[src/rtl/pll_led.sv]
// pll_led
// Simulated PLL lock indicator plus six divided-rate LED blinkers.
// After reset release a lock counter runs for LOCK_CYCLES clock edges and then
// raises the locked flag. Once locked, each channel i toggles its LED every
// DIVi clock edges, giving a 50% duty square wave of period 2*DIVi cycles.
//
// Ports:
//   clk  - system clock (nominal 100 MHz)
//   RST  - synchronous active-high reset
//   led  - led[5:0] divided-rate toggle outputs, led[6] lock indicator
module pll_led #(
  parameter int unsigned LOCK_CYCLES = 64,
  parameter int unsigned DIV0 = 10,
  parameter int unsigned DIV1 = 20,
  parameter int unsigned DIV2 = 40,
  parameter int unsigned DIV3 = 80,
  parameter int unsigned DIV4 = 160,
  parameter int unsigned DIV5 = 320
) (
  input  logic       clk,
  input  logic       RST,
  output logic [6:0] led
);

  localparam int NUM_CH = 6;

  // Terminal counts are precomputed so the per-edge compares are plain
  // equality checks against constants of matching width.
  localparam logic [15:0] LOCK_LAST = 16'(LOCK_CYCLES - 1);

  localparam logic [23:0] DIV_LAST [NUM_CH] = '{
    24'(DIV0 - 1), 24'(DIV1 - 1), 24'(DIV2 - 1),
    24'(DIV3 - 1), 24'(DIV4 - 1), 24'(DIV5 - 1)
  };

  logic [15:0]       lock_cnt;
  logic              locked;
  logic [23:0]       div_cnt [NUM_CH];
  logic [NUM_CH-1:0] blink;

  // Lock sequencer: counts edges until the terminal count, then latches
  // locked and stops counting until the next reset.
  always_ff @(posedge clk) begin
    if (RST) begin
      lock_cnt <= '0;
      locked   <= 1'b0;
    end else if (!locked) begin
      lock_cnt <= lock_cnt + 16'd1;
      if (lock_cnt == LOCK_LAST) begin
        locked <= 1'b1;
      end
    end
  end

  // Channel dividers: held at zero while unlocked so that every channel
  // starts counting from the same edge that follows lock.
  always_ff @(posedge clk) begin
    if (RST || !locked) begin
      for (int i = 0; i < NUM_CH; i++) begin
        div_cnt[i] <= '0;
      end
      blink <= '0;
    end else begin
      for (int i = 0; i < NUM_CH; i++) begin
        if (div_cnt[i] == DIV_LAST[i]) begin
          div_cnt[i] <= '0;
          blink[i]   <= ~blink[i];
        end else begin
          div_cnt[i] <= div_cnt[i] + 24'd1;
        end
      end
    end
  end

  // Both fields come straight from flip-flops; no logic sits on this path.
  assign led = {locked, blink};

endmodule

[config.mk]
export PLATFORM = asap7
export DESIGN_NAME = pll_led
export DESIGN_NICKNAME = d
export VERILOG_FILES = /design/src/rtl/pll_led.sv
export SDC_FILE = /design/constraint.sdc
export NUM_CORES = 1
export LEC_CHECK = 0
export BUFFER_PORTS_ARGS = -buffer_cell BUFx3_ASAP7_75t_R
export CAP_MARGIN = 20
export CORE_MARGIN = 1.5
export CORE_UTILIZATION = 54
export CORNER = WC
export DETAILED_ROUTE_END_ITERATION = 8
export PLACE_DENSITY = 0.72
export RECOVER_POWER = 25
export SLEW_MARGIN = 5
export SYNTH_ARGS = -nofsm -noshare
export SYNTH_HDL_FRONTEND = slang
export SYNTH_SLANG_ARGS = --single-unit
export TNS_END_PERCENT = 100
[constraint.sdc]
# times in ps, capacitances in fF
create_clock -name clk -period 618 [get_ports clk]
set_input_delay 30.9 -clock clk [delete_from_list [all_inputs] [get_ports clk]]
set_output_delay 30.9 -clock clk [all_outputs]
set_load 2 [all_outputs]
Yosys cells after proc, flatten, opt, wreduce, memory -nomap -nowiden
Memory sizes are Yosys's and may differ from the RTL's.
Cells that the tools add are included.
- memories: 1
- logic and storage cells: 95
- output and inout port bits: 7
- RAM bits: 144
- register bits: 23
- bits of input ports: 2
- memory list (name ; words ; width ; rd ports ; clocked after memory_dff ; wr ports ; line ; RTL):
    div_cnt ; 6 ; 24 ; 6 ; 0 ; 6 ; 38 ; logic [23:0] div_cnt [NUM_CH];
- bitwise operators: 18
- multiplexer cells: 52
- reductions and logical operators: 2
- equality and inequality tests: 7
- $add $sub $neg: 7
- operators by type and width (kind ; number):
    $mux W24 ; 12
    $add A24 B1 Y24 const B ; 6
    $mux W1 ; 40
    $eq A24 B4 Y1 const B ; 1
    $eq A24 B5 Y1 const B ; 1
    $eq A24 B6 Y1 const B ; 1
    $eq A24 B7 Y1 const B ; 1
    $eq A24 B8 Y1 const B ; 1
    $eq A24 B9 Y1 const B ; 1
    $add A16 B1 Y16 const B ; 1
    $eq A16 B6 Y1 const B ; 1
    $or A1 B1 Y1 ; 12
    $not A1 Y1 ; 6
    $logic_not A1 Y1 ; 1
    $logic_or A1 B1 Y1 ; 1

Depth between registers and ports, before layout
Gate-level depths: netlist of the first run.
- word-level depth: 6
- mapped depth: 7
- gate-level depth less buffers: 5

Worst setup path before layout of the first run
OpenSTA, ideal clock, no wires.
- path type: register -> register
- start point: memory div_cnt[0][0]
- end point: memory div_cnt[0][21]
- data required time: 590.7 ps
- library setup time: 27.3 ps
- cell stages (with the launch flop): 8
- buffers on the path: 2
- slack: 140.0 ps
- data arrival time: 450.7 ps
- period minus slack after synthesis: 478.0 ps
- path through: DFFHQNx1 OR5x1 OR4x1 BUFx6f OR4x1 OAI21x1 OA211x2 BUFx3
- RTL lines (element ; line):
    start, declared ; 38

==> results.sh, run 1 <==
export IMPL_ant_nets=0
export IMPL_slowest_delay_ps=108
export IMPL_clkLatencyLatePin_ps=128
export IMPL_path_buf_inv=0
export IMPL_seq_power_share=0.498
export IMPL_worstPathArrival_ps=608
export IMPL_path_cells="OR5x1 -> OR4x1 -> OR4x1 -> XOR2x2 -> AND2x2"
export IMPL_fmax_ghz=2.01
export IMPL_synth_net_count=757
export IMPL_yosysMostFrequentCell="DFFHQNx1"
export IMPL_antennaDiodeCount=0
export IMPL_ys_warnings_count=1
export IMPL_finalHoldViolCount=0
export IMPL_worst_path_max_delay_cell="DFFHQNx1"
export IMPL_clockRootBuffer="BUFx4"
export IMPL_postCtsSetupRepairBufs=0
export IMPL_p_int_mw=0.402
export IMPL_drc=0
export IMPL_synth_area_leaders="DFFHQNx1 (46%), AND3x1 (8.9%), NAND2x1 (6.2%)"
export IMPL_syn_area_per_cell_um2=0.141
export IMPL_cts_made_buffers=17
export IMPL_yosys_register_bits=167
export IMPL_die_w_um=17.0
export IMPL_grt_pass1_wl_mm=2.59
export IMPL_switching_power_mw=0.104
export IMPL_syn_inst=755
export IMPL_tightest_slew_ps=242
export IMPL_synth_common_cells="DFFHQNx1 (167), AND3x1 (108), NAND2x1 (75)"
export IMPL_drive_gt1_frac=0.254
export IMPL_outcome="completed"
export IMPL_vias_per_cell=7.34
export IMPL_post_route_util=0.595
export IMPL_slew_viol_final=0
export IMPL_nFillCells=916
export IMPL_synth_distinct_cells=32
export IMPL_first_global_vias=6128
export IMPL_core_um2=193
export IMPL_tns_ps=0
export IMPL_grt_max_degree=25
export IMPL_rsz0062_at_grt="false"
export IMPL_leakage_nw=1530
export IMPL_firstDrtPassIters=4
export IMPL_whs_endpoint="lock_cnt[5]$_SDFFE_PP0N_"
export IMPL_yosysSeqAreaShare=0.459
export IMPL_hold_depth=6
export IMPL_die_h_um=17.0
export IMPL_wire_per_inst_um=1.74
export IMPL_wl_m3_um=771
export IMPL_timing_rr_end="div_cnt[0][20]$_SDFF_PN0_"
export IMPL_skew_ps=10.2
export IMPL_start_util=0.551
export IMPL_pwr_share_comb=0.006
export IMPL_syn_to_final_growth_pct=7.95
export IMPL_powerDensity_mw_per_mm2=4430
export IMPL_num_vias=6411
export IMPL_whs_ps=27.1
export IMPL_fin_crit_sh=0.804
export IMPL_post_route_min_period_ps=497
export IMPL_slew_headroom=0.244
export IMPL_crit_family="simple AND/OR/NAND/NOR gates"
export IMPL_io_buffer_count=8
export IMPL_clkPwrFrac=0.496
export IMPL_multi_input_area_um2=54.1
export IMPL_cp_end_kind="flop"
export IMPL_overflow=0
export IMPL_min_delay_start="RST"
export IMPL_finalPower_mw=0.508
export IMPL_r2r_start="div_cnt[0][0]$_SDFF_PN0_"
export IMPL_cts_path_max_buffers=2
export IMPL_ctsHtreeMaxLevel=4
export IMPL_hp_class="input pin to flop"
export IMPL_first_iter_violations=91
export IMPL_vdd_ir_drop_max_mv=1.72
export IMPL_synth_largest_area_cell="DFFHQNx1"
export IMPL_path_max_fanout=9
export IMPL_num_rows=51
export IMPL_wl_mm=1.52
export IMPL_switching_share=0.205
export IMPL_crit_path_start_kind="flop"
export IMPL_r2r_setup_slack_ps=121
export IMPL_seqCellArea_um2=48.7
export IMPL_synth_top_cell_area_share=0.459
export IMPL_setup_violations=0
export IMPL_gp_congestion=0.531
export IMPL_crit_top_cell="OR4x1"
export IMPL_required_ps=729
export IMPL_final_area_um2=115
export IMPL_wl_m2_um=654
export IMPL_hpwlAfterDp_mm=1.02
export IMPL_placed_area_um2=108
export IMPL_cts_tree="done"
export IMPL_route_m4_wl_um=70
export IMPL_io_pins=9
export IMPL_globalRouteTotalUtil=0.0657
export IMPL_clk_pin_slew_ps=27
export IMPL_syn_area_um2=106
export IMPL_synth_ff_type="DFFHQNx1"
export IMPL_path_class="flop to flop"
export IMPL_fin_nets=760
export IMPL_dieArea_um2=290
export IMPL_drv_cap=0
export IMPL_r2r_cells=5
export IMPL_cts_num_sinks=167
export IMPL_synthArstFlopShare=0
[worst max-delay path by stage]
stage / endpoint / from / cells past startpoint / slack, ps
final: div_cnt[0][20]$_SDFF_PN0_ / div_cnt[0][0]$_SDFF_PN0_ / 5 / 121
after detailed placement: div_cnt[0][20]$_SDFF_PN0_ / div_cnt[0][0]$_SDFF_PN0_ / 5 / 118
after global routing: div_cnt[0][20]$_SDFF_PN0_ / div_cnt[0][0]$_SDFF_PN0_ / 5 / 107
after floorplan: div_cnt[0][21]$_SDFF_PN0_ / div_cnt[0][0]$_SDFF_PN0_ / 7 / 140
after global placement: div_cnt[0][20]$_SDFF_PN0_ / div_cnt[0][0]$_SDFF_PN0_ / 5 / 124
after CTS: div_cnt[0][20]$_SDFF_PN0_ / div_cnt[0][0]$_SDFF_PN0_ / 5 / 122
[layer usage]
| metal | track usage | up-vias | share of wire |
|---|---|---|---|
| M1 | - | 2677 | - |
| M2 | 0.147 | 3520 | 0.43 |
| M3 | 0.134 | 194 | 0.51 |
| M4 | 0.0214 | 20 | 0.046 |
| M5 | 0.0175 | 0 | 0.014 |
| M6 | 0 | 0 | 0 |
| M7 | 0 | - | 0 |
[sequential cells by signal, summed over array words and instances, names as in the netlist]
| name | flops |
|---|---|
| blink | 6 |
| div_cnt | 144 |
| lock_cnt | 16 |
| locked | 1 |
[tightest hold or removal path, stage by stage]
cell and delay [ps]:
BUFx2 19, BUFx2 23, BUFx3 26, BUFx2 28, AOI221x1 17, BUFx2 29
[power by group through the flow]
stage | registers [mW] | logic, mW | clock network (mW)
floorplan | 0.262 | 0.00233 | 0
global placement | 0.262 | 0.00253 | 0
detailed placement | 0.262 | 0.00254 | 0
CTS | 0.253 | 0.00280 | 0.254
global route | 0.253 | 0.00293 | 0.263
finish | 0.253 | 0.00282 | 0.252
[area by class of cell]
type                       instances  area share
clock inverter                    11      0.0153
tap                              102      0.0260
inverter                          19     0.00725
clock buffer                      21      0.0447
timing repair buffer              15     0.00967
sequential                       167       0.425
multi-input combinational        538       0.472
[through the flow]
stage | instances | setup slack (ps)
floorplan | 755 | 140
global placement | 837 | 124
detailed placement | 837 | 118
CTS | 873 | 122
global route | 873 | 107
finish | 873 | 121
[cells by family (layout without fill, tap and decap cells)]
group	count (synthesis)	count (layout)	synth area share
xor gates and xnor gates	46	46	0.0695
buffers and inverters	50	66	0.0315
and+or+nand+nor	444	444	0.386
AOI/OAI and AO/OA	48	48	0.0540
DFF	167	167	0.459
[cell usage in the layout, fill, tap and decap left out, types with 4 or more instances in the layout]
| cell type | synthesis | layout |
|---|---|---|
| DFFHQNx1 | 167 | 167 |
| AND3x1 | 108 | 108 |
| NAND2x1 | 75 | 75 |
| OR3x1 | 69 | 69 |
| AND2x2 | 49 | 49 |
| XOR2x2 | 38 | 38 |
| OAI21x1 | 34 | 34 |
| OR2x2 | 34 | 34 |
| OR4x1 | 30 | 30 |
| AND4x1 | 26 | 26 |
| INVx1 | 19 | 19 |
| OR5x1 | 16 | 16 |
| BUFx10 | 0 | 16 |
| BUFx2 | 24 | 14 |
| NOR2x1 | 12 | 12 |
| AND5x1 | 10 | 10 |
| XNOR2x2 | 8 | 8 |
| OA211x2 | 7 | 7 |
| OR4x2 | 5 | 5 |
| OR2x4 | 4 | 4 |
| BUFx24 | 0 | 4 |
| INVx6 | 0 | 4 |
| INVx3 | 0 | 4 |
[timing repair]
item	in CTS	in global routing
hold buffers	4	0
endpoints found under the hold margin	17	0
resized for setup	0	0
Power figures use the tool's default switching activity.
==> run 2: changes to the inputs <==
--- a/config.mk
+++ b/config.mk
@@ -5,13 +5,14 @@
 export SDC_FILE = /design/constraint.sdc
 export NUM_CORES = 1
 export LEC_CHECK = 0
+export ABC_AREA = 1
 export BUFFER_PORTS_ARGS = -buffer_cell BUFx3_ASAP7_75t_R
 export CAP_MARGIN = 20
 export CORE_MARGIN = 1.5
 export CORE_UTILIZATION = 54
 export CORNER = WC
 export DETAILED_ROUTE_END_ITERATION = 8
-export PLACE_DENSITY = 0.72
+export PLACE_DENSITY = 0.75
 export RECOVER_POWER = 25
 export SLEW_MARGIN = 5
 export SYNTH_ARGS = -nofsm -noshare
==> constraint.sdc (replaced) <==
# times in ps, capacitances in fF
create_clock -name clk -period 445 [get_ports clk]
set_input_delay 22.25 -clock clk [delete_from_list [all_inputs] [get_ports clk]]
set_output_delay 22.25 -clock clk [all_outputs]
set_load 2 [all_outputs]
==> results.sh, run 2 <==
export IMPL_cts_resized=0
export IMPL_start_util=0.552
export IMPL_syn_inst=1161
export IMPL_worst_path_max_delay_cell="DFFHQNx1"
export IMPL_required_ps=543
export IMPL_r2r_cells=8
export IMPL_path_cells="NOR2x1 -> NAND2x2 -> INVx3 -> NAND2x1 -> NOR2x1 -> AO21x2 -> BUFx5 -> AOI21x1"
export IMPL_hpwlAfterDp_mm=1.50
export IMPL_die_w_um=19.5
export IMPL_placed_area_um2=149
export IMPL_cts_tree="done"
export IMPL_top_layer_used="M5"
export IMPL_multi_input_area_um2=89.3
export IMPL_ys_warnings_count=1
export IMPL_syn_area_um2=147
export IMPL_hold_depth=6
export IMPL_worst_slack_ps=33.9
export IMPL_syn_area_per_cell_um2=0.126
export IMPL_layout_commonest_cell="NOR2x1"
export IMPL_finalHoldViolCount=0
export IMPL_wl_m3_mm=1.01
export IMPL_crit_top_cell="NOR2x1"
export IMPL_tightest_slew_ps=207
export IMPL_vdd_ir_drop_max_mv=3.02
export IMPL_final_area_um2=156
export IMPL_rsz0062_at_grt="false"
export IMPL_cts_path_max_buffers=2
export IMPL_wl_mm=1.98
export IMPL_postCtsSetupRepairBufs=0
export IMPL_first_global_vias=8199
export IMPL_fin_nets=1192
export IMPL_wire_per_inst_um=1.50
export IMPL_ctsHtreeMaxLevel=4
export IMPL_cts_hold_buf=4
export IMPL_overflow=0
export IMPL_top_register="div_cnt"
export IMPL_crit_family="simple AND/OR/NAND/NOR gates"
export IMPL_crit_path_start_kind="flop"
export IMPL_path_max_fanout=17
export IMPL_firstDrtPassIters=3
export IMPL_nFillCells=1417
export IMPL_yosys_register_bits=167
export IMPL_antennaDiodeCount=0
export IMPL_grt_pass1_wl_mm=3.47
export IMPL_clkLatencyLatePin_ps=126
export IMPL_worstPathArrival_ps=509
export IMPL_leakage_nw=1800
export IMPL_whs_ps=17.8
export IMPL_synth_top_cell_area_share=0.332
export IMPL_slew_headroom=0.354
export IMPL_synth_ff_type="DFFHQNx1"
export IMPL_globalRouteTotalUtil=0.0656
export IMPL_post_route_min_period_ps=411
export IMPL_syn_to_final_growth_pct=6.04
export IMPL_ant_nets=0
export IMPL_worst_path_stages=8
export IMPL_io_pins=9
export IMPL_cp_end_kind="flop"
export IMPL_path_class="flop to flop"
export IMPL_synthArstFlopShare=0
export IMPL_core_um2=266
export IMPL_synth_largest_area_cell="DFFHQNx1"
export IMPL_dieArea_um2=380
export IMPL_clk_pin_slew_ps=27
export IMPL_skew_ps=9.52
export IMPL_hp_class="input pin to flop"
export IMPL_wl_m2_um=887
export IMPL_cts_made_buffers=17
export IMPL_setup_violations=0
export IMPL_synth_area_leaders="DFFHQNx1 (33%), NOR2x1 (15%), NAND2x1 (9.8%)"
export IMPL_gp_congestion=0.516
export IMPL_tns_ps=0
export IMPL_yosysMostFrequentCell="NOR2x1"
export IMPL_die_h_um=19.5
export IMPL_first_iter_violations=192
export IMPL_powerDensity_mw_per_mm2=4340
export IMPL_slowest_delay_ps=93
export IMPL_clockRootBuffer="BUFx4"
export IMPL_slew_viol_final=0
export IMPL_route_m4_wl_um=65
export IMPL_path_buf_inv=2
export IMPL_outcome="completed"
export IMPL_cts_num_sinks=167
export IMPL_final_cell_mix="NOR2x1 (251), DFFHQNx1 (167), NAND2x1 (165)"
export IMPL_num_vias=8446
export IMPL_seqCellArea_um2=48.7
export IMPL_drv_cap=0
export IMPL_grt_max_degree=25
export IMPL_yosysSeqAreaShare=0.332
export IMPL_num_rows=60
export IMPL_synth_net_count=1163
export IMPL_drive_gt1_frac=0.205
export IMPL_io_buffer_count=8
export IMPL_fin_crit_sh=0.924
export IMPL_drc=0
export IMPL_synth_common_cells="NOR2x1 (247), DFFHQNx1 (167), NAND2x1 (165)"
export IMPL_place_ws_ps=46.1
export IMPL_vias_per_cell=6.38
export IMPL_largest_register_ff_count=144
export IMPL_fmax_ghz=2.43
export IMPL_synth_distinct_cells=32
export IMPL_reg_top3="div_cnt (144), lock_cnt (16), blink (6)"
run 2: where the power goes:
group | internal (mW) | switching (mW)
Combinational | 0.00168 | 0.00211
Sequential | 0.350 | 0.000458
Clock | 0.173 | 0.146
Total | 0.525 | 0.148
run 2: kinds of logic (layout without fill, tap and decap cells):
| kind of cell | count (synthesis) | count (layout) | synth area share |
|---|---|---|---|
| DFF | 167 | 167 | 0.332 |
| xor gates and xnor gates | 67 | 67 | 0.0733 |
| buffers and inverters | 134 | 176 | 0.0579 |
| and+or+nand+nor | 648 | 648 | 0.431 |
| AOI/OAI and AO/OA | 145 | 145 | 0.106 |
run 2: worst paths after layout:
check / from / to / slack (ps)
hold / removal: RST / locked$_SDFF_PP0_ / 18
setup / recovery: div_cnt[5][0]$_SDFF_PN0_ / div_cnt[5][19]$_SDFF_PN0_ / 34
setup reg to reg: div_cnt[5][0]$_SDFF_PN0_ / div_cnt[5][19]$_SDFF_PN0_ / 34
hold reg to reg: lock_cnt[1]$_SDFFE_PP0N_ / lock_cnt[1]$_SDFFE_PP0N_ / 98
run 2: area by class of cell:
class                   count  area share
multi-input cells         860       0.574
flip-flops and latches    167       0.313
inverters                 107      0.0306
clock buffers              21      0.0278
well taps                 120      0.0225
repair buffers             37      0.0189
clock inverters            11      0.0132
run 2: layer usage:
metal  GRT usage  vias to the layer above
M6             0                        0
M1             -                     3713
M4        0.0136                       21
M2         0.154                     4574
M5        0.0131                        0
M3         0.137                      138
M7             0                        -
run 2: metrics by stage:
| stage | utilization | cells | power (mW) |
|---|---|---|---|
| floorplan | - | 1161 | 0.368 |
| global placement | 0.561 | 1287 | 0.368 |
| detailed placement | 0.561 | 1287 | 0.368 |
| CTS | 0.587 | 1323 | 0.680 |
| global route | 0.585 | 1323 | 0.690 |
| finish | 0.585 | 1323 | 0.675 |
run 2: worst min-delay path, delay by kind of cell:
family / cells / cell delay [ps]
AO/OA/AOI/OAI: 1 / 20
AND/OR/NAND/NOR: 1 / 15
buffers and inverters: 4 / 105
==> run 3: changes to the inputs <==
--- a/config.mk
+++ b/config.mk
@@ -9,10 +9,10 @@
 export BUFFER_PORTS_ARGS = -buffer_cell BUFx3_ASAP7_75t_R
 export CAP_MARGIN = 20
 export CORE_MARGIN = 1.5
-export CORE_UTILIZATION = 54
+export CORE_UTILIZATION = 52
 export CORNER = WC
 export DETAILED_ROUTE_END_ITERATION = 8
-export PLACE_DENSITY = 0.75
+export PLACE_DENSITY = 0.73
 export RECOVER_POWER = 25
 export SLEW_MARGIN = 5
 export SYNTH_ARGS = -nofsm -noshare
==> results.sh, run 3 (same netlist as run 2, synthesis figures left out) <==
export IMPL_outcome="completed"
export IMPL_cts_tree="done"
export IMPL_rsz0062_at_grt="false"
export IMPL_wl_mm=2.00
export IMPL_hpwlAfterDp_mm=1.52
export IMPL_reg_top3="div_cnt (144), lock_cnt (16), blink (6)"
export IMPL_num_vias=8480
export IMPL_wire_per_inst_um=1.51
export IMPL_layout_commonest_cell="NOR2x1"
export IMPL_post_route_util=0.565
export IMPL_skew_ps=8.74
export IMPL_cts_made_buffers=17
export IMPL_grt_use_m3=0.136
export IMPL_vias_per_cell=6.38
export IMPL_clockRootBuffer="BUFx4"
export IMPL_postCtsSetupRepairBufs=0
export IMPL_num_rows=61
export IMPL_setup_violations=0
export IMPL_worstPathArrival_ps=519
export IMPL_fmax_ghz=2.39
export IMPL_hp_class="input pin to flop"
export IMPL_ant_nets=0
export IMPL_path_cells="NOR2x2 -> NAND2x2 -> INVx3 -> NAND2x1 -> NOR2x1 -> AO21x2 -> BUFx3 -> NOR2x1"
export IMPL_slowest_delay_ps=101
export IMPL_first_iter_violations=147
export IMPL_busiest_layer="M2"
export IMPL_firstDrtPassIters=3
export IMPL_cts_num_sinks=167
export IMPL_syn_to_final_growth_pct=6.22
export IMPL_worst_path_stages=8
export IMPL_grtUsagem2=0.153
export IMPL_cp_end_kind="flop"
export IMPL_finalHoldViolCount=0
export IMPL_drc=0
export IMPL_cts_hold_buf=4
export IMPL_slew_headroom=0.372
export IMPL_required_ps=547
export IMPL_clk_pin_slew_ps=26
export IMPL_dieArea_um2=392
export IMPL_crit_path_start_kind="flop"
export IMPL_grtUsagem4=0.0161
export IMPL_die_h_um=19.8
export IMPL_vdd_ir_drop_max_mv=2.09
export IMPL_die_w_um=19.8
export IMPL_overflow=0
export IMPL_antennaDiodeCount=0
export IMPL_tightest_slew_ps=201
export IMPL_grt_pass1_wl_mm=3.52
export IMPL_gp_congestion=0.550
export IMPL_hold_depth=6
export IMPL_powerDensity_mw_per_mm2=4360
export IMPL_path_max_fanout=9
export IMPL_core_um2=276
export IMPL_post_route_min_period_ps=418
export IMPL_cts_path_max_buffers=2
export IMPL_slew_viol_final=0
export IMPL_crit_top_cell="NOR2x1"
export IMPL_fin_crit_sh=0.939
export IMPL_start_util=0.532
export IMPL_ctsHtreeMaxLevel=4
export IMPL_crit_family="simple AND/OR/NAND/NOR gates"
export IMPL_drive_gt1_frac=0.209
export IMPL_leakage_nw=1810
export IMPL_clkLatencyLatePin_ps=126
export IMPL_path_class="flop to flop"
export IMPL_globalRouteTotalUtil=0.0659
export IMPL_final_cell_mix="NOR2x1 (250), DFFHQNx1 (167), NAND2x1 (165)"
export IMPL_tns_ps=0
export IMPL_drv_cap=0
export IMPL_path_buf_inv=2
export IMPL_top_register="div_cnt"
export IMPL_worst_path_max_delay_cell="DFFHQNx1"
export IMPL_fin_nets=1198
export IMPL_r2r_cells=8
export IMPL_first_global_vias=8230
export IMPL_io_buffer_count=8
export IMPL_grt_max_degree=25
export IMPL_finalPower_mw=0.679
export IMPL_cts_resized=0
export IMPL_largest_register_ff_count=144
export IMPL_io_pins=9
## run 3: changes by cell type in the layout (fill, tap and decap cells not counted), sizes merged
cell and delta:
BUF +7, CKINVDC -2
## run 3: tightest hold or removal path, cell delays in order
cell and delay [ps]:
BUFx2 19, BUFx2 23, BUFx3 27, BUFx2 35, AO21x1 27, AOI21x1 12
## run 3: path summary, 6_finish.rpt
path                             from                        to  slack, ps
max          div_cnt[5][0]$_SDFF_PN0_  div_cnt[5][3]$_SDFF_PN0_         27
min reg2reg  lock_cnt[6]$_SDFFE_PP0N_  lock_cnt[6]$_SDFFE_PP0N_         95
max reg2reg  div_cnt[5][0]$_SDFF_PN0_  div_cnt[5][3]$_SDFF_PN0_         27
min                               RST  lock_cnt[6]$_SDFFE_PP0N_         18
## run 3: metal layers
metal | share of wire | routed length, um | vias to the layer above
M1 | - | - | 3724
M2 | 0.45 | 905 | 4579
M3 | 0.50 | 996 | 149
M4 | 0.037 | 75 | 28
M5 | 0.012 | 25 | 0
M6 | 0 | 0 | 0
M7 | 0 | 0 | -
## run 3: final cells by class
cell class / instances / area, um^2
Clock buffer: 22 / 4.68
Multi-Input combinational cell: 860 / 89.3
Clock inverter: 9 / 1.33
Timing Repair Buffer: 43 / 3.48
Tap cell: 122 / 3.56
Fill cell: 1484 / 120
Sequential cell: 167 / 48.7
Inverter: 107 / 4.74
## run 3: metrics by stage
stage / std cells / instance area [um^2] / hold WS (ps) / setup WS (ps)
2_1_floorplan: 1161 / 147 / 15.3 / 64.1
3_5_place_dp: 1295 / 150 / 55.5 / 32.3
4_1_cts: 1330 / 156 / 16.1 / 28.4
6_report: 1330 / 156 / 18.1 / 27.3
5_1_grt: 1330 / 156 / 13.9 / 11.0
3_3_place_gp: 1295 / 150 / 56.4 / 37.8
## run 3: report_power, final
| group | leakage, nW | switching [mW] | internal, mW | total, mW |
|---|---|---|---|---|
| logic | 1280 | 0.00209 | 0.00167 | 0.00504 |
| clock network | 113 | 0.140 | 0.183 | 0.323 |
| registers | 418 | 0.000473 | 0.350 | 0.351 |
| total | 1810 | 0.143 | 0.535 | 0.679 |
